This design was run with a modified .lib file in place of the original IHP SG13G2 PDK's. Gate delays, capacitances and power were changed (see the excerpt below), so these are not the results of the original IHP SG13G2. The PDK's .lef, .gds and wire RC files are unchanged.

## src/rtl/maxpool_relu2.sv

```systemverilog
// ReLU followed by 2x2 stride-2 max pooling on three 12-bit signed channel streams.
// Optional frame_done output is enabled with `define MAXPOOL2_FRAME_DONE_EN.
module maxpool_relu2 #(
    parameter int CONV_BIT = 12,
    parameter int WIDTH    = 8,
    parameter int HEIGHT   = 8
) (
    input  logic                clk,
    input  logic                rst_n,
    input  logic                valid_in,
    input  logic [CONV_BIT-1:0] conv_out_1,
    input  logic [CONV_BIT-1:0] conv_out_2,
    input  logic [CONV_BIT-1:0] conv_out_3,
    output logic [CONV_BIT-1:0] max_value_1,
    output logic [CONV_BIT-1:0] max_value_2,
    output logic [CONV_BIT-1:0] max_value_3,
    output logic                valid_out_relu2
`ifdef MAXPOOL2_FRAME_DONE_EN
    ,
    output logic                frame_done
`endif
);
    // Handshake: valid_in qualifies one pixel (all channels) per cycle; there is no
    // ready, so the consumer must take every single-cycle valid_out_relu2 strobe.
    localparam int CW    = $clog2(WIDTH);
    localparam int RW    = $clog2(HEIGHT);
    localparam int HALFW = WIDTH / 2;

    logic [CW-1:0]       col;
    logic [RW-1:0]       row;
    logic [CONV_BIT-1:0] pair_reg [3];
    logic [CONV_BIT-1:0] line_buf [3][HALFW];
    logic [CONV_BIT-1:0] max_q    [3];

    logic [CONV_BIT-1:0] pix      [3];
    logic [CONV_BIT-1:0] r        [3];
    logic [CONV_BIT-1:0] pm       [3];
    logic [CONV_BIT-1:0] win      [3];
    logic [CW-2:0]       buf_idx;

    logic col_last;
    logic row_last;

    assign col_last = (col == CW'(WIDTH - 1));
    assign row_last = (row == RW'(HEIGHT - 1));
    assign buf_idx  = col[CW-1:1];

    assign pix[0] = conv_out_1;
    assign pix[1] = conv_out_2;
    assign pix[2] = conv_out_3;

    // After ReLU everything is non-negative, so plain unsigned compares suffice.
    always_comb begin
        for (int ch = 0; ch < 3; ch++) begin
            r[ch]   = pix[ch][CONV_BIT-1] ? '0 : pix[ch];
            pm[ch]  = (pair_reg[ch] > r[ch]) ? pair_reg[ch] : r[ch];
            win[ch] = (line_buf[ch][buf_idx] > pm[ch]) ? line_buf[ch][buf_idx] : pm[ch];
        end
    end

    always_ff @(posedge clk or negedge rst_n) begin
        if (!rst_n) begin
            col             <= '0;
            row             <= '0;
            valid_out_relu2 <= 1'b0;
`ifdef MAXPOOL2_FRAME_DONE_EN
            frame_done      <= 1'b0;
`endif
            for (int ch = 0; ch < 3; ch++) begin
                pair_reg[ch] <= '0;
                max_q[ch]    <= '0;
                for (int i = 0; i < HALFW; i++) begin
                    line_buf[ch][i] <= '0;
                end
            end
        end else begin
            valid_out_relu2 <= 1'b0;
`ifdef MAXPOOL2_FRAME_DONE_EN
            frame_done      <= 1'b0;
`endif
            if (valid_in) begin
                if (col_last) begin
                    col <= '0;
                    row <= row_last ? '0 : row + 1'b1;
                end else begin
                    col <= col + 1'b1;
                end

                for (int ch = 0; ch < 3; ch++) begin
                    if (!col[0]) begin
                        pair_reg[ch] <= r[ch];
                    end else if (!row[0]) begin
                        line_buf[ch][buf_idx] <= pm[ch];
                    end else begin
                        max_q[ch] <= win[ch];
                    end
                end

                // Bottom-right pixel of a 2x2 window completes one pooled result.
                valid_out_relu2 <= col[0] & row[0];
`ifdef MAXPOOL2_FRAME_DONE_EN
                frame_done      <= col_last & row_last;
`endif
            end
        end
    end

    assign max_value_1 = max_q[0];
    assign max_value_2 = max_q[1];
    assign max_value_3 = max_q[2];

endmodule

```

## config.mk

```make
export PLATFORM = ihp-sg13g2
export DESIGN_NAME = maxpool_relu2
export DESIGN_NICKNAME = d
export VERILOG_FILES = /design/src/rtl/maxpool_relu2.sv
export SDC_FILE = /design/constraint.sdc
export NUM_CORES = 1
export LEC_CHECK = 0
export BUFFER_PORTS_ARGS = -buffer_cell sg13g2_buf_1
export CAP_MARGIN = 20
export CORE_UTILIZATION = 62
export CTS_CLUSTER_SIZE = 7
export DETAILED_ROUTE_END_ITERATION = 12
export LIB_FILES = /design/modified/sg13g2_stdcell_typ_1p20V_25C.lib
export PLACE_DENSITY = 0.83
export SETUP_SLACK_MARGIN = 0.05
export SLEW_MARGIN = 20
export SYNTH_ARGS = -nofsm -noshare
export SYNTH_HDL_FRONTEND = slang
export SYNTH_SLANG_ARGS = --single-unit
```

## constraint.sdc

```tcl
create_clock -name clk -period 2.9 [get_ports clk]
set_input_delay 0.145 -clock clk [delete_from_list [all_inputs] [get_ports clk]]
set_output_delay 0.145 -clock clk [all_outputs]
set_load 0.005 [all_outputs]
```

## ihp-sg13g2_excerpts/config.mk

```make
# Some lines of ihp-sg13g2/config.mk
# The design's config.mk overrides what is set with ?=.
export DONT_USE_CELLS += \
sg13g2_lgcp_1 \
sg13g2_sighold \
sg13g2_slgcp_1 \
sg13g2_dfrbp_2
export CORE_MARGIN ?= 17.5
export PLACE_DENSITY ?= 0.65
export MIN_ROUTING_LAYER    ?= Metal2
export MAX_ROUTING_LAYER    ?= Metal5
```

## ihp-sg13g2_excerpts/tech.lef

```lef
# Some lines of ihp-sg13g2/lef/sg13g2_tech.lef
LAYER Metal2
  TYPE ROUTING ;
  DIRECTION VERTICAL ;
  PITCH 0.48 ;
  WIDTH 0.20 ;
END Metal2
LAYER Metal3
  TYPE ROUTING ;
  DIRECTION HORIZONTAL ;
  PITCH 0.42 ;
  WIDTH 0.20 ;
END Metal3
LAYER Metal4
  TYPE ROUTING ;
  DIRECTION VERTICAL ;
  PITCH 0.48 ;
  WIDTH 0.20 ;
END Metal4
LAYER Metal5
  TYPE ROUTING ;
  DIRECTION HORIZONTAL ;
  PITCH 0.42 ;
  WIDTH 0.20 ;
END Metal5
# Some lines of ihp-sg13g2/lef/sg13g2_stdcell.lef
SITE CoreSite
  CLASS CORE ;
  SIZE 0.48 BY 3.78 ;
END CoreSite
```

## ihp-sg13g2_excerpts/setRC.tcl

```tcl
# Some lines of ihp-sg13g2/setRC.tcl
# kohm/um and pF/um, for estimates until the routed wires are extracted.
set_layer_rc -layer Metal2 -resistance 2.53519E-03 -capacitance 1.69121E-04
set_layer_rc -layer Metal3 -resistance 1.54329E-03 -capacitance 1.82832E-04
set_layer_rc -layer Metal4 -resistance 6.31424E-04 -capacitance 1.66454E-04
set_layer_rc -layer Metal5 -resistance 6.84051E-04 -capacitance 8.57431E-05
set_wire_rc -signal -resistance 2.07259E-03 -capacitance 1.73072E-04
set_wire_rc -clock -resistance 2.48603E-03 -capacitance 1.44812E-04
```

## ihp-sg13g2_excerpts/modified/cells.lib

```liberty
/* modified .lib (not the original values) */
/* Excerpt of the modified library that the flow read. Cells: for some kinds of gate, the type with
   the most instances after synthesis of the first run. It also covers part of the worst setup path
   after layout of the first run. Some of that path's arcs have their delay table, with only the
   index points near the path's slews and loads. Where several tables fit an arc's edges, the
   slowest sets its delay; tables that set no delay on this path are left out. Further tables are
   examples, with their first few index points only. Other cells, attributes and tables are omitted.
   */
/* /design/modified/sg13g2_stdcell_typ_1p20V_25C.lib (modified) */
library (sg13g2_stdcell_typ_1p20V_25C) {
  delay_model : table_lookup;
  capacitive_load_unit (1,pf);
  leakage_power_unit : "1pW";
  time_unit : "1ns";
  voltage_unit : "1V";
  nom_voltage : 1.2;
  power_lut_template (POWER_7x7ds1) {
    variable_1 : input_transition_time;
    variable_2 : total_output_net_capacitance;
  }
  lu_table_template (TIMING_DELAY_7x7ds1) {
    variable_1 : input_net_transition;
    variable_2 : total_output_net_capacitance;
  }
  power_lut_template (passive_POWER_7x1ds1) {
    variable_1 : input_transition_time;
  }
  cell (sg13g2_a21oi_1) {
    area : 9.072;
    cell_leakage_power : 80.1339;
    pin (Y) {
      direction : "output";
      function : "!((A1*A2)+B1)";
      timing () {
        related_pin : "B1";
        timing_sense : negative_unate;
        timing_type : combinational;
        when : "(A1 * !A2)";
        cell_rise (TIMING_DELAY_7x7ds1) {
          index_1 ("0.0186, 0.0966, 0.174");
          index_2 ("0.001, 0.0234");
          values ( \
            "0.0384991, 0.154757", \
            "0.0621826, 0.185414", \
            "0.0766146, 0.214649" \
          );
        }
      }
      internal_power () {
        related_pin : "B1";
        rise_power (POWER_7x7ds1) {
          index_1 ("0.0186, 0.0966, 0.174");
          index_2 ("0.001, 0.0234, 0.039");
          values ( \
            "0.00200635, 0.00240666, 0.00236973", \
            "0.00195317, 0.00218401, 0.00222698", \
            "0.00209094, 0.00211552, 0.00216876" \
          );
        }
      }
    }
    pin (A1) {
      direction : "input";
      capacitance : 0.0022303;
      rise_capacitance : 0.00220958;
      fall_capacitance : 0.00225102;
    }
    pin (A2) {
      direction : "input";
      capacitance : 0.00225662;
      rise_capacitance : 0.00229091;
      fall_capacitance : 0.00222234;
    }
    pin (B1) {
      direction : "input";
      capacitance : 0.00212993;
      rise_capacitance : 0.00218211;
      fall_capacitance : 0.00207776;
    }
  }
  cell (sg13g2_and2_1) {
    area : 9.072;
    cell_leakage_power : 83.9421;
    pin (X) {
      direction : "output";
      function : "(A*B)";
      timing () {
        related_pin : "B";
        timing_sense : positive_unate;
        timing_type : combinational;
        cell_fall (TIMING_DELAY_7x7ds1) {
          index_1 ("0.0966, 0.174, 0.3294");
          index_2 ("0.001, 0.0234, 0.039");
          values ( \
            "0.102234, 0.162768, 0.199725", \
            "0.126905, 0.188854, 0.225937", \
            "0.161923, 0.227523, 0.264602" \
          );
        }
      }
    }
    pin (A) {
      direction : "input";
      capacitance : 0.00200862;
      rise_capacitance : 0.00201005;
      fall_capacitance : 0.00200718;
    }
    pin (B) {
      direction : "input";
      capacitance : 0.00200353;
      rise_capacitance : 0.00204571;
      fall_capacitance : 0.00196136;
    }
  }
  cell (sg13g2_buf_1) {
    area : 7.2576;
    cell_leakage_power : 144.515;
    pin (X) {
      direction : "output";
      function : "A";
    }
    pin (A) {
      direction : "input";
      capacitance : 0.00162964;
      rise_capacitance : 0.00165077;
      fall_capacitance : 0.00160852;
    }
  }
  cell (sg13g2_buf_2) {
    area : 9.072;
    pin (X) {
      direction : "output";
      function : "A";
      timing () {
        related_pin : "A";
        timing_sense : positive_unate;
        timing_type : combinational;
        cell_rise (TIMING_DELAY_7x7ds1) {
          index_1 ("0.0966, 0.174, 0.3294, 0.6408");
          index_2 ("0.001, 0.0468, 0.078");
          values ( \
            "0.130912, 0.230612, 0.291816", \
            "0.164826, 0.266601, 0.327898", \
            "0.213909, 0.321604, 0.381903", \
            "0.281312, 0.402849, 0.462515" \
          );
        }
      }
    }
    pin (A) {
      direction : "input";
      capacitance : 0.00188587;
      rise_capacitance : 0.00191736;
      fall_capacitance : 0.00185437;
    }
  }
  cell (sg13g2_dfrbpq_1) {
    area : 48.9888;
    cell_leakage_power : 536.042;
    pin (Q) {
      direction : "output";
      function : "IQ";
      timing () {
        related_pin : "CLK";
        timing_sense : non_unate;
        timing_type : rising_edge;
        cell_rise (TIMING_DELAY_7x7ds1) {
          index_1 ("0.0186, 0.0966");
          index_2 ("0.039, 0.0648");
          values ( \
            "0.28871, 0.367049", \
            "0.330416, 0.408364" \
          );
        }
      }
    }
    pin (CLK) {
      direction : "input";
      capacitance : 0.00185569;
      rise_capacitance : 0.00198946;
      fall_capacitance : 0.00169961;
      internal_power () {
        rise_power (passive_POWER_7x1ds1) {
          index_1 ("0.0186, 0.0966");
          values ( \
            "0.0160179, 0.0154577" \
          );
        }
      }
    }
    pin (D) {
      direction : "input";
      capacitance : 0.000951145;
      rise_capacitance : 0.000944385;
      fall_capacitance : 0.000957912;
    }
    pin (RESET_B) {
      direction : "input";
      capacitance : 0.00340806;
      rise_capacitance : 0.00341472;
      fall_capacitance : 0.00340251;
    }
    ff (IQ,IQN) {
      clear : "RESET_B'";
      clocked_on : "CLK";
      next_state : "D";
    }
  }
  cell (sg13g2_inv_1) {
    area : 5.4432;
    cell_leakage_power : 51.0326;
    pin (Y) {
      direction : "output";
      function : "!(A)";
      timing () {
        related_pin : "A";
        timing_sense : negative_unate;
        timing_type : combinational;
        cell_rise (TIMING_DELAY_7x7ds1) {
          index_1 ("0.0186, 0.0966");
          index_2 ("0.001, 0.0234");
          values ( \
            "0.0189195, 0.0781051", \
            "0.0366467, 0.117189" \
          );
        }
      }
    }
    pin (A) {
      direction : "input";
      capacitance : 0.00192119;
      rise_capacitance : 0.00195586;
      fall_capacitance : 0.00188653;
    }
  }
  cell (sg13g2_mux4_1) {
    area : 38.1024;
    cell_leakage_power : 567.269;
    pin (X) {
      direction : "output";
      function : "(A0*(!S0*!S1))+(A1*(S0*!S1))+(A2*(!S0*S1))+(A3*(S0*S1))";
      timing () {
        related_pin : "S0";
        timing_sense : negative_unate;
        timing_type : combinational;
        when : "(A2 * !A3 * S1)";
        cell_fall (TIMING_DELAY_7x7ds1) {
          index_1 ("0.0966, 0.174");
          index_2 ("0.0234, 0.039, 0.0648");
          values ( \
            "0.356211, 0.401788, 0.470126", \
            "0.384652, 0.429734, 0.498276" \
          );
        }
      }
    }
    pin (A0) {
      direction : "input";
      capacitance : 0.00275458;
      rise_capacitance : 0.00279762;
      fall_capacitance : 0.00271153;
    }
    pin (A1) {
      direction : "input";
      capacitance : 0.00273214;
      rise_capacitance : 0.00277254;
      fall_capacitance : 0.00269175;
    }
    pin (A2) {
      direction : "input";
      capacitance : 0.00275324;
      rise_capacitance : 0.00279457;
      fall_capacitance : 0.00271191;
    }
    pin (A3) {
      direction : "input";
      capacitance : 0.00281438;
      rise_capacitance : 0.00285456;
      fall_capacitance : 0.0027742;
    }
    pin (S0) {
      direction : "input";
      capacitance : 0.00816629;
      rise_capacitance : 0.00973235;
      fall_capacitance : 0.00660023;
    }
    pin (S1) {
      direction : "input";
      capacitance : 0.00496787;
      rise_capacitance : 0.00502257;
      fall_capacitance : 0.00491317;
    }
  }
  cell (sg13g2_nand2_1) {
    area : 7.2576;
    cell_leakage_power : 110.494;
    pin (Y) {
      direction : "output";
      function : "!(A*B)";
    }
    pin (A) {
      direction : "input";
      capacitance : 0.00204901;
      rise_capacitance : 0.00207862;
      fall_capacitance : 0.0020194;
    }
    pin (B) {
      direction : "input";
      capacitance : 0.00211447;
      rise_capacitance : 0.00219818;
      fall_capacitance : 0.00203074;
    }
  }
  cell (sg13g2_nand3b_1) {
    area : 12.7008;
    pin (Y) {
      direction : "output";
      function : "!(!A_N*B*C)";
      timing () {
        related_pin : "C";
        timing_sense : negative_unate;
        timing_type : combinational;
        cell_fall (TIMING_DELAY_7x7ds1) {
          index_1 ("0.0186, 0.0966, 0.174");
          index_2 ("0.001, 0.0234");
          values ( \
            "0.0584277, 0.190422", \
            "0.082665, 0.220142", \
            "0.0988721, 0.245437" \
          );
        }
      }
    }
    pin (A_N) {
      direction : "input";
      capacitance : 0.00157802;
      rise_capacitance : 0.00159929;
      fall_capacitance : 0.00155674;
    }
    pin (B) {
      direction : "input";
      capacitance : 0.00211089;
      rise_capacitance : 0.00218594;
      fall_capacitance : 0.00203584;
    }
    pin (C) {
      direction : "input";
      capacitance : 0.00212279;
      rise_capacitance : 0.00220892;
      fall_capacitance : 0.00203666;
    }
  }
  cell (sg13g2_nor2_1) {
    area : 7.2576;
    cell_leakage_power : 86.2404;
    pin (Y) {
      direction : "output";
      function : "!(A+B)";
      timing () {
        related_pin : "A";
        timing_sense : negative_unate;
        timing_type : combinational;
        cell_rise (TIMING_DELAY_7x7ds1) {
          index_1 ("0.0186, 0.0966");
          index_2 ("0.001, 0.0234, 0.039");
          values ( \
            "0.0352362, 0.14525, 0.220665", \
            "0.0551129, 0.171394, 0.247062" \
          );
        }
      }
      internal_power () {
        related_pin : "B";
        rise_power (POWER_7x7ds1) {
          index_1 ("0.0186, 0.0966");
          index_2 ("0.001, 0.0234, 0.039");
          values ( \
            "0.00214703, 0.00254861, 0.00255102", \
            "0.00206685, 0.00230515, 0.00233929" \
          );
        }
      }
    }
    pin (A) {
      direction : "input";
      capacitance : 0.00243254;
      rise_capacitance : 0.00240974;
      fall_capacitance : 0.00245534;
    }
    pin (B) {
      direction : "input";
      capacitance : 0.00233525;
      rise_capacitance : 0.00239422;
      fall_capacitance : 0.00227627;
    }
  }
  cell (sg13g2_o21ai_1) {
    area : 9.072;
    cell_leakage_power : 130.439;
    pin (Y) {
      direction : "output";
      function : "!((A1+A2)*B1)";
      timing () {
        related_pin : "A1";
        timing_sense : negative_unate;
        timing_type : combinational;
        cell_rise (TIMING_DELAY_7x7ds1) {
          index_1 ("0.0186, 0.0966");
          index_2 ("0.0234, 0.039");
          values ( \
            "0.230336, 0.340914", \
            "0.263713, 0.374582" \
          );
        }
      }
    }
    pin (A1) {
      direction : "input";
      capacitance : 0.00266352;
      rise_capacitance : 0.0027367;
      fall_capacitance : 0.00259035;
    }
    pin (A2) {
      direction : "input";
      capacitance : 0.00263907;
      rise_capacitance : 0.00278676;
      fall_capacitance : 0.00249139;
    }
    pin (B1) {
      direction : "input";
      capacitance : 0.00253561;
      rise_capacitance : 0.0026067;
      fall_capacitance : 0.00246452;
    }
  }
  cell (sg13g2_or2_1) {
    area : 9.072;
    cell_leakage_power : 109.15;
    pin (X) {
      direction : "output";
      function : "(A+B)";
      timing () {
        related_pin : "A";
        timing_sense : positive_unate;
        timing_type : combinational;
        cell_rise (TIMING_DELAY_7x7ds1) {
          index_1 ("0.0186, 0.0966");
          index_2 ("0.001, 0.0234, 0.039");
          values ( \
            "0.0755314, 0.163937, 0.222137", \
            "0.125331, 0.214438, 0.272709" \
          );
        }
      }
    }
    pin (A) {
      direction : "input";
      capacitance : 0.00192563;
      rise_capacitance : 0.00191825;
      fall_capacitance : 0.00193299;
    }
    pin (B) {
      direction : "input";
      capacitance : 0.00179175;
      rise_capacitance : 0.00183219;
      fall_capacitance : 0.00175131;
    }
  }
  cell (sg13g2_tielo) {
    area : 7.2576;
    cell_leakage_power : 55.5341;
    pin (L_LO) {
      direction : "output";
      function : "0";
    }
  }
  cell (sg13g2_xnor2_1) {
    area : 14.5152;
    cell_leakage_power : 163.604;
    pin (Y) {
      direction : "output";
      function : "!(A^B)";
      timing () {
        related_pin : "A";
        timing_sense : non_unate;
        timing_type : combinational;
        cell_rise (TIMING_DELAY_7x7ds1) {
          index_1 ("0.0186, 0.0966");
          index_2 ("0.001, 0.0234, 0.039");
          values ( \
            "0.0728908, 0.249796, 0.370305", \
            "0.109797, 0.292901, 0.413898" \
          );
        }
      }
    }
    pin (A) {
      direction : "input";
      capacitance : 0.00444121;
      rise_capacitance : 0.00446743;
      fall_capacitance : 0.00441499;
    }
    pin (B) {
      direction : "input";
      capacitance : 0.00401976;
      rise_capacitance : 0.00403659;
      fall_capacitance : 0.00400294;
    }
  }
}
```

(results with the modified .lib)
### Use of the excerpt's cells after synthesis of the first run

Instances and area
* nor2_1: count 229, total area 1662.0 um^2
* dfrbpq_1: count 203, total area 9944.7 um^2
* a21oi_1: count 188, total area 1705.5 um^2
* o21ai_1: count 107, total area 970.7 um^2
* nand2_1: count 103, total area 747.5 um^2
* buf_1: count 91, total area 660.4 um^2
* inv_1: count 48, total area 261.3 um^2
* and2_1: count 43, total area 390.1 um^2
* buf_2: count 36, total area 326.6 um^2
* mux4_1: count 30, total area 1143.1 um^2
* or2_1: count 24, total area 217.7 um^2
* xnor2_1: count 17, total area 246.8 um^2
* nand3b_1: count 11, total area 139.7 um^2
* tielo: count 1, total area 7.3 um^2
* types not in the excerpt (25): count 422, total area 5249.5 um^2
* all cells: count 1553, total area 23672.9 um^2

### Cell delays on the worst setup path of the routed design of the first run

Extracted parasitics: loads include the wires, and delays are computed at the effective capacitance, not at the whole load.

* path type: reg2reg
* clock arrival at the launching flip-flop: 0.3854 ns

Arc by arc
* dfrbpq_1: arc CLK -> Q, edge in and out rise -> rise, input wire delay 0.0000 ns, slew at the input 0.0309 ns, fanout 6, output load 0.0484 pF, cell delay 0.3228 ns, arrival at the output 0.7081 ns
* buf_4: arc A -> X, edge in and out rise -> rise, input wire delay 0.0004 ns, slew at the input 0.2189 ns, fanout 6, output load 0.0546 pF, cell delay 0.2817 ns, arrival at the output 0.9902 ns
* buf_2: arc A -> X, edge in and out rise -> rise, input wire delay 0.0004 ns, slew at the input 0.1046 ns, fanout 5, output load 0.0536 pF, cell delay 0.2470 ns, arrival at the output 1.2377 ns
* mux4_1: arc S0 -> X, edge in and out rise -> fall, input wire delay 0.0010 ns, slew at the input 0.1623 ns, fanout 6, output load 0.0367 pF, cell delay 0.4180 ns, arrival at the output 1.6567 ns
* and2_1: arc B -> X, edge in and out fall -> fall, input wire delay 0.0014 ns, slew at the input 0.1554 ns, fanout 1, output load 0.0038 pF, cell delay 0.1287 ns, arrival at the output 1.7868 ns
* o21ai_1: arc B1 -> Y, edge in and out fall -> rise, input wire delay 0.0000 ns, slew at the input 0.0283 ns, fanout 2, output load 0.0076 pF, cell delay 0.0544 ns, arrival at the output 1.8413 ns
* nand4_1: arc A -> Y, edge in and out rise -> fall, input wire delay 0.0001 ns, slew at the input 0.1178 ns, fanout 1, output load 0.0078 pF, cell delay 0.1419 ns, arrival at the output 1.9832 ns
* a21oi_1: arc B1 -> Y, edge in and out fall -> rise, input wire delay 0.0001 ns, slew at the input 0.1250 ns, fanout 4, output load 0.0143 pF, cell delay 0.1439 ns, arrival at the output 2.1273 ns
* nand3b_1: arc C -> Y, edge in and out rise -> fall, input wire delay 0.0002 ns, slew at the input 0.1314 ns, fanout 2, output load 0.0063 pF, cell delay 0.1233 ns, arrival at the output 2.2507 ns
* o21ai_1: arc A1 -> Y, edge in and out fall -> rise, input wire delay 0.0000 ns, slew at the input 0.0867 ns, fanout 5, output load 0.0246 pF, cell delay 0.2676 ns, arrival at the output 2.5183 ns
* buf_2: arc A -> X, edge in and out rise -> rise, input wire delay 0.0002 ns, slew at the input 0.2749 ns, fanout 8, output load 0.0301 pF, cell delay 0.2636 ns, arrival at the output 2.7821 ns
* a221oi_1: arc B2 -> Y, edge in and out rise -> fall, input wire delay 0.0003 ns, slew at the input 0.1070 ns, fanout 1, output load 0.0035 pF, cell delay 0.0822 ns, arrival at the output 2.8646 ns
* nand3b_1: arc A_N -> Y, edge in and out fall -> fall, input wire delay 0.0000 ns, slew at the input 0.0827 ns, fanout 1, output load 0.0016 pF, cell delay 0.1027 ns, arrival at the output 2.9673 ns

* arrival: 2.9673 ns
* required time: 3.1652 ns
* setup slack: 0.1979 ns

(results with the modified .lib)
==> out/results.txt, run 1 <==
Run status -> completed
Tot Pwr -> 0.0183 W
Mapped Cells -> 1553
Full die area -> 0.0531 mm^2
Max-fanout violation count -> 0
Combinational family with the most area after synthesis -> simple AND/OR/NAND/NOR gates
Core area -> 0.0376 mm^2
CP Launch Type -> flop
CTS clock-pin slew for the worst setup and hold paths -> 0.03 ns
FF-to-FF setup slack -> 0.20 ns
Hold_sp -> conv_out_3[9]
Mux share of post-synthesis cell area -> 7.05%
Yosys cell types -> 39
Synthesis Warnings -> 1
Die X -> 230 um
First DRT Iteration DRCs -> 968
Vias in the first global route -> 11500
Final period utilization -> 93.2%
Fin crit period -> 2.70 ns
Max VDD drop -> 15100 uV
Post-synthesis xor/xnor area fraction -> 1.35%
Initial antenna violation count -> 0
Post-synth top area share -> 42.0%
# IOs -> 76
Yosys reg bits -> 203
Critical path capture point type -> flop
Achievable Freq -> 0.370 GHz
CTS tree -> built
Hold depth -> 3
Final Hold Fails -> 0
Diode count -> 0
PwrDens -> 719 mW/mm^2
GRT Metal2 Usage -> 28.8%
Worst-Margin Slew -> 0.466 ns
Htree depth -> 3
RR Endpoint -> max_value_3[6]
Yosys top cell by area -> dfrbpq_1
GRT busiest layer -> Metal2
RePlAce Congestion -> 0.520
WHS Endpoint -> pair_reg[9]
CTS buffer count -> 38
GR Util Metal3 -> 17.1%
Synthesized area -> 0.0237 mm^2
Largest net degree at the start of global routing -> 9
Post-DR vias/cell -> 6.96
Slew Viols, Final -> 0
Mean post-synth cell area -> 15.2 um^2
Worst slew margin relative to its limit -> 81.4%
Post-Route WL -> 45.9 mm
Routed via count -> 11700
Grt total ovfl -> 0
Max-Cap Viols -> 0
Share of cells above drive strength 1 -> 4.63%
Clock buffer depth -> 3
Top FF cell, synth -> dfrbpq_1
Avg WL per Cell -> 27.3 um
Setup WS pre-CTS -> 0.116 ns
Seq/Total Area, Yosys -> 42.0%
DP HPWL -> 34.9 mm
Initial Util -> 63.0%
Worst hold path type -> in -> reg
First-pass GRT wire length -> 73.8 mm
CP max FO -> 8
Max FFs per register -> 132
Metal4 GRT Util -> 0.130%
P&R area growth vs syn -> 7.63%
Die Height -> 230 um
Crit Path Class -> reg -> reg
Final setup fails -> 0
TritonRoute pass-1 iters -> 5
Layout net count -> 1721
Remaining DRCs -> 0
Compound-Gate Fraction of Synth Area -> 16.2%
Worst R2R Start -> col[2]
Pleak -> 924 nW
Setup TNS -> 0 ns
Clock latency on the worst-skew pair -> 0.40 ns
Area contributors post-synth -> dfrbpq_1, a21oi_1, nor2_1, mux4_1, o21ai_1
Simple-Gate Fraction of Synth Area -> 24.2%
Clock skew -> 0.0159 ns
Hold Slack -> 0.0274 ns
RSZ-0062 raised after global routing -> false
Tap cell count -> 0
CTS root buf -> buf_8
Row cnt -> 51
Setup ws final -> 0.198 ns
Reg2reg path depth -> 12
WP data arrival -> 2.97 ns
GRT Overall Usage -> 11.2%
IO Port Bufs -> 72
Post-route ant nets -> 0
CTS Sinks -> 203
Worst Path Required -> 3.17 ns
[worst max path at each step]
stage,start,endpoint,cells after the start
3_5_place_dp,conv_out_1[11],max_value_1[5],16
2_1_floorplan,pair_reg[34],max_value_1[2],17
4_1_cts,conv_out_1[10],max_value_1[5],17
5_1_grt,conv_out_1[10],max_value_1[5],17
6_report,col[2],max_value_3[6],12
3_3_place_gp,col[2],max_value_3[5],11
[cell usage after synthesis, types with 31 or more instances]
cell,number
nor2_1,229
dfrbpq_1,203
a21oi_1,188
o21ai_1,107
nand2_1,103
buf_1,91
nand2b_1,50
inv_1,48
nand3_1,45
and2_1,43
nand4_1,43
a22oi_1,37
buf_2,36
nor2b_1,31
[stage by stage]
stage	std cells	instance area [um^2]	utilization, %
floorplan	1555	23700	-
global placement	1623	23600	62.7
detailed placement	1623	23600	62.7
CTS	1672	25300	67.5
global route	1683	25500	67.8
finish	1683	25500	67.8
[cell usage in the layout (no fill, tap or decap), drive strengths merged, types with 22 or more instances in the layout]
master / synthesis / layout
and2: 43 / 43
dfrbpq: 203 / 203
nand2: 108 / 108
mux2: 29 / 29
nor3: 22 / 22
or2: 24 / 24
nand2b: 53 / 53
nand3: 45 / 45
buf: 172 / 292
nor2b: 32 / 32
inv: 49 / 49
a221oi: 30 / 30
o21ai: 107 / 107
mux4: 30 / 30
a22oi: 37 / 37
a21o: 24 / 24
nand4: 43 / 43
nor2: 231 / 231
a21oi: 189 / 189
[area by class of cell]
| class | instances | area, um^2 |
|---|---|---|
| clock buffers | 41 | 1660 |
| fillers | 1816 | 12100 |
| inverters | 49 | 269 |
| multi-input cells | 1128 | 11600 |
| flip-flops and latches | 203 | 9950 |
| tie cells | 3 | 21.8 |
| repair buffers | 259 | 2020 |
[worst max-delay path: stages (launching register included)]
cell,delay (ns)
dfrbpq_1,0.32
buf_4,0.28
buf_2,0.25
mux4_1,0.42
and2_1,0.13
o21ai_1,0.05
nand4_1,0.14
a21oi_1,0.14
nand3b_1,0.12
o21ai_1,0.27
buf_2,0.26
a221oi_1,0.08
nand3b_1,0.10
[where the power goes]
part           total [W]  internal (W)  switching (W)
clock network    0.00342       0.00272       0.000698
registers        0.00873       0.00818       0.000548
logic            0.00617       0.00313        0.00304
[per-layer routing]
| metal | vias up | routed length (um) | share of wire (%) |
|---|---|---|---|
| Metal4 | 4 | 2410 | 5.3 |
| Metal1 | 5828 | - | - |
| Metal5 | - | 16 | 0.035 |
| Metal2 | 5454 | 23800 | 52 |
| Metal3 | 433 | 19700 | 43 |
[kinds of logic (layout without fill, tap and decap cells)]
| kind of cell | after synthesis | count (layout) |
|---|---|---|
| XOR/XNOR | 22 | 22 |
| multiplexers | 59 | 59 |
| other | 1 | 3 |
| AO/OA/AOI/OAI | 387 | 387 |
| flip-flops | 203 | 203 |
| buffers and inverters | 221 | 349 |
| AND/OR/NAND/NOR | 660 | 660 |
[timing repair]
item,4_1_cts,5_1_grt
endpoints found under the hold margin,8,0
resized for setup,0,13
endpoints found under the setup margin,0,26
hold buffers,8,0
setup buffers,0,11
(Power assumes the default switching activity.)
==> inputs of run 2 (changes only) <==
- CORE_ASPECT_RATIO: default -> 0.5
- REMOVE_ABC_BUFFERS: default -> 1
(results with the modified .lib)
==> run 2 against run 1 <==
Against the previous run:
- sequential share of layout area about the same
- critical path type unchanged
- hold slack improved by 0.00058 ns
- highest routed layer unchanged
- cell count increased by 0.24%
==> out/results.txt, run 2 (synthesis gave the netlist of run 1 again) <==
Run status -> completed
Cell mode on critical path -> mux2_1
Max stage delay cell, worst path -> dfrbpq_1
CP Buf/Inv Count -> 2
Max FFs per register -> 132
Worst-Margin Slew -> 0.471 ns
Hold Slack -> 0.0280 ns
Post-Layout Cell Count -> 1687
Storage element area -> 0.00995 mm^2
Pleak -> 944 nW
CTS root buf -> buf_8
Area of the multi-input gates -> 0.0116 mm^2
Tap cell count -> 0
Die X -> 311 um
RSZ-0062 raised after global routing -> false
# IOs -> 76
First DRT Iteration DRCs -> 1040
Clock buffer depth -> 3
Core area -> 0.0376 mm^2
Critical path's largest stage delay -> 0.26 ns
CTS tree -> built
Avg WL per Cell -> 27.8 um
Critical path capture point type -> flop
CP Launch Type -> flop
Die Height -> 173 um
P&R area growth vs syn -> 7.70%
RePlAce Congestion -> 0.483
Row cnt -> 36
Worst slew margin relative to its limit -> 81.2%
IO Port Bufs -> 72
GRT Overall Usage -> 11.1%
WP data arrival -> 2.98 ns
Routed via count -> 12000
Hold_sp -> conv_out_1[9]
Layout net count -> 1725
Full die area -> 0.0539 mm^2
Crit Path Class -> reg -> reg
CP max FO -> 8
CTS Sinks -> 203
DR WL Metal3 -> 18.9 mm
Final Hold Fails -> 0
First-pass GRT wire length -> 75.3 mm
Post-DR vias/cell -> 7.09
Max-fanout violation count -> 0
Tot Pwr -> 0.0185 W
Wire length on Metal4 -> 2.83 mm
Worst path top cell family by delay -> compound AO/OA/AOI/OAI gates
DP HPWL -> 35.3 mm
Slew Viols, Final -> 0
Most frequent cells in the layout -> buf_1, nor2_1, dfrbpq_1
Vias in the first global route -> 11400
Largest net degree at the start of global routing -> 9
Metal2 WL -> 25.2 mm
Final period utilization -> 93.7%
Final setup fails -> 0
Crit path from -> pair_reg[34]
Achievable Freq -> 0.368 GHz
Max-Cap Viols -> 0
Remaining DRCs -> 0
PwrDens -> 727 mW/mm^2
Clock skew -> 0.0169 ns
Placed cell count -> 1626
Worst hold path type -> in -> reg
Initial Util -> 63.0%
CTS buffer count -> 38
Grt total ovfl -> 0
Clock latency on the worst-skew pair -> 0.40 ns
Worst Path Required -> 3.16 ns
Share of cells above drive strength 1 -> 4.51%
Post-Route WL -> 47.0 mm
Setup ws final -> 0.182 ns
Max VDD drop -> 9740 uV
Initial antenna violation count -> 0
Fin crit period -> 2.72 ns
Post-route ant nets -> 0
Htree depth -> 3
CTS clock-pin slew for the worst setup and hold paths -> 0.04 ns
Diode count -> 0
Worst-path cell chain -> or2_1, a21o_1, a221oi_1, nand2_2, o21ai_1, buf_1, nand2_2, mux2_1, nand3_1, nand4_1, a221oi_1, buf_8, mux2_1, mux2_1
Setup WS pre-CTS -> -0.0409 ns
Worst R2R Start -> pair_reg[34]
Filler cells -> 1712
TritonRoute pass-1 iters -> 5
Most common cell after layout, fill and taps aside -> buf_1
[run 2: final timing paths]
check	end	slack, ns	cells after the start
min in group asynchronous	line_buf[94]	0.43	2
worst min-delay path	pair_reg[33]	0.03	3
max in group asynchronous	line_buf[118]	1.59	5
worst min register to register	max_value_2[10]	0.29	2
worst max register to register	max_value_1[2]	0.18	14
worst max-delay path	max_value_1[2]	0.18	14
[run 2: tightest hold or removal path: cells and delay by family]
kind | cells | cell delay (ns)
AO/OA/AOI/OAI | 1 | 0.07
AND/OR/NAND/NOR | 1 | 0.07
buffers and inverters | 1 | 0.10
[run 2: layout make-up]
type | instances | share of cell area (%)
sequential | 203 | 39.0
clock buffer | 41 | 6.53
timing repair buffer | 263 | 7.99
multi-input combinational | 1128 | 45.3
tie | 3 | 0.0854
inverter | 49 | 1.05
[run 2: power breakdown]
| part | total [W] | internal (W) | switching, W |
|---|---|---|---|
| registers | 0.00875 | 0.00818 | 0.000567 |
| clock network | 0.00342 | 0.00273 | 0.000697 |
| logic | 0.00637 | 0.00330 | 0.00307 |
[run 2: per-stage QoR]
| stage | setup TNS [ns] | util, % | cell area [um^2] |
|---|---|---|---|
| global placement | 0 | 62.8 | 23600 |
| floorplan | -13.68 | - | 21800 |
| detailed placement | -0.112 | 62.8 | 23600 |
| finish | 0 | 67.9 | 25500 |
| CTS | 0 | 67.4 | 25300 |
| global route | 0 | 67.9 | 25500 |
[run 2: timing repair]
item / 4_1_cts / 5_1_grt
setup buffers: 0 / 17
cloned: 0 / 0
gates resized for setup: 2 / 11
hold buffers: 3 / 0
pin swaps: 0 / 7
setup endpoints to repair: 7 / 28
hold endpoints to repair: 3 / 0
[run 2: routing by layer]
layer | global-route usage [%] | vias up | share of wire [%]
Metal5 | 0 | - | 0.13
Metal3 | 16.0 | 532 | 40
Metal1 | - | 5838 | -
Metal2 | 29.7 | 5578 | 54
Metal4 | 0.388 | 11 | 6.0
==> inputs of run 3 (changes only) <==
- ABC_AREA: default -> 1
- CORE_UTILIZATION: 62 -> 61
- RECOVER_POWER: default -> 50
(results with the modified .lib)
==> run 3 against run 2 <==
Against the previous run:
- hold slack worse by 0.010 ns
- routed wire length is 12% lower
- cell area is 7.9% lower
- core utilization is 2.0 points higher
- die area is 8.4% lower
- critical endpoint is now max_value_3[7]
- largest cell class is now registers
==> out/results.txt, run 3 <==
Run status -> completed
Clock buffer depth -> 3
CTS buffer count -> 38
Achievable Freq -> 0.394 GHz
Area contributors post-synth -> dfrbpq_1, nor2_1, nand2_1, a21oi_1, inv_1
CTS Sinks -> 203
CP max FO -> 8
Hold_sp -> conv_out_1[2]
CP Launch Type -> input pin
Diode count -> 0
Yosys top cell by area -> dfrbpq_1
Most common cell after layout, fill and taps aside -> nor2_1
Seq/Total Area, Yosys -> 47.4%
Largest net degree at the start of global routing -> 9
CTS tree -> built
Core area -> 0.0336 mm^2
Max-Cap Viols -> 0
Worst-Margin Slew -> 0.350 ns
Crit Path Class -> in -> reg
Hold Slack -> 0.0177 ns
Post-synth top area share -> 47.4%
Fin crit period -> 2.54 ns
CTS clock-pin slew for the worst setup and hold paths -> 0.03 ns
Vias in the first global route -> 10400
Setup WS pre-CTS -> 0.274 ns
WP data arrival -> 2.80 ns
Top FF cell, synth -> dfrbpq_1
First DRT Iteration DRCs -> 821
Setup ws final -> 0.359 ns
Pleak -> 795 nW
Yosys cell types -> 36
Synthesis Warnings -> 1
Setup TNS -> 0 ns
Most frequent cell after synthesis -> nor2_1
Worst Path Required -> 3.16 ns
Most frequent cells in the layout -> nor2_1, nand2_1, dfrbpq_1
# IOs -> 76
Share of cells above drive strength 1 -> 8.09%
Final period utilization -> 87.6%
Row cnt -> 34
First-pass GRT wire length -> 67.1 mm
Most instantiated cells after synthesis -> nor2_1, nand2_1, dfrbpq_1
Die X -> 297 um
Post-route ant nets -> 0
Cell mode on critical path -> nand2_1
Tap cell count -> 0
Slew Viols, Final -> 0
RSZ-0062 raised after global routing -> false
Final Hold Fails -> 0
Die Height -> 166 um
Initial antenna violation count -> 0
DP HPWL -> 30.7 mm
Post-DR vias/cell -> 6.34
P&R area growth vs syn -> 12.0%
Cts repair resizes -> 0
Critical path's largest stage delay -> 0.48 ns
Critical path capture point type -> flop
PwrDens -> 740 mW/mm^2
Max VDD drop -> 48300 uV
Initial Util -> 62.4%
Clock latency on the worst-skew pair -> 0.39 ns
Mean post-synth cell area -> 13.8 um^2
Post-Route WL -> 41.4 mm
RePlAce Congestion -> 0.487
Synthesized area -> 0.0210 mm^2
Full die area -> 0.0494 mm^2
CTS root buf -> buf_8
Worst slew margin relative to its limit -> 86.0%
TritonRoute pass-1 iters -> 4
Mapped Cells -> 1515
Layout net count -> 1731
Grt total ovfl -> 0
Worst hold path type -> in -> reg
Worst R2R Start -> col[1]
Avg WL per Cell -> 24.5 um
Max-fanout violation count -> 0
GRT Overall Usage -> 10.9%
Max FFs per register -> 132
Crit path from -> conv_out_3[10]
Clock skew -> 0.0100 ns
Yosys reg bits -> 203
Remaining DRCs -> 0
IO Port Bufs -> 72
Final setup fails -> 0
Max stage delay cell, worst path -> dlygate4sd3_1
Htree depth -> 3
Routed via count -> 10700
run 3: changes by cell type in the layout (fill, tap and decap cells not counted), sizes merged, moves of 23 or more:
cell	previous run	this run
mux4	30	0
buf	301	245
and2	43	4
nor2	231	358
o21ai	107	21
or2	24	1
nand3	45	11
nand2	108	289
a221oi	30	5
nand4	43	3
nand2b	53	8
inv	49	138
nor3	22	66
nor2b	32	57
run 3: final cells by class:
type	count	area (um^2)
fillers	1605	10100
flip-flops and latches	203	9940
clock buffers	41	1660
tie cells	3	21.8
multi-input cells	1089	9340
repair buffers	219	1730
inverters	138	791
run 3: metrics by stage:
stage | total power, W | instance area, um^2 | cells | util (%)
4_1_cts | 0.0173 | 23500 | 1691 | 69.8
6_report | 0.0174 | 23500 | 1693 | 69.9
3_3_place_gp | 0.0135 | 21600 | 1637 | 64.2
2_1_floorplan | 0.0121 | 20100 | 1433 | -
5_1_grt | 0.0183 | 23500 | 1693 | 69.9
3_5_place_dp | 0.0138 | 21600 | 1637 | 64.2
run 3: metal layers:
layer / routed length [um] / track usage (%) / up-vias
Metal3: 17700 / 16.7 / 400
Metal2: 21700 / 27.7 / 4987
Metal4: 2020 / 0.313 / 4
Metal1: - / - / 5344
Metal5: 30 / 0 / -
run 3: cell families (layout without fill, tap and decap cells):
family / Yosys count / after routing / synth area share (%)
AOI/OAI and AO/OA: 257 / 257 / 11.8
other: 1 / 3 / 0.0346
DFF: 203 / 203 / 47.4
xor gates and xnor gates: 3 / 3 / 0.208
and+or+nand+nor: 822 / 822 / 31.9
muxes: 7 / 7 / 0.605
buffers and inverters: 222 / 398 / 8.03
run 3: timing repair:
action | CTS | global route
hold endpoints to repair | 13 | 2
setup buffers | 0 | 0
hold buffers | 13 | 2
run 3: where the power goes:
group          total (W)  switching [W]  internal [W]
Sequential       0.00862       0.000411       0.00821
Clock            0.00343       0.000705       0.00273
Combinational    0.00533        0.00305       0.00228
Total             0.0174        0.00417        0.0132
run 3: worst max-delay path: cells and delay by family:
kind	cells	cell delay [ns]
AND/OR/NAND/NOR	19	1.31
buffers and inverters	6	1.11
AO/OA/AOI/OAI	2	0.24
run 3: worst paths after layout:
check	endpoint	slack [ns]	cells after the start
worst max-delay path	max_value_3[7]	0.36	27
worst min-delay path	pair_reg[26]	0.02	3
worst max register to register	max_value_3[7]	0.39	19
worst min register to register	line_buf[97]	0.28	2
max in group asynchronous	max_value_2[4]	1.50	5
min in group asynchronous	line_buf[0]	0.09	1
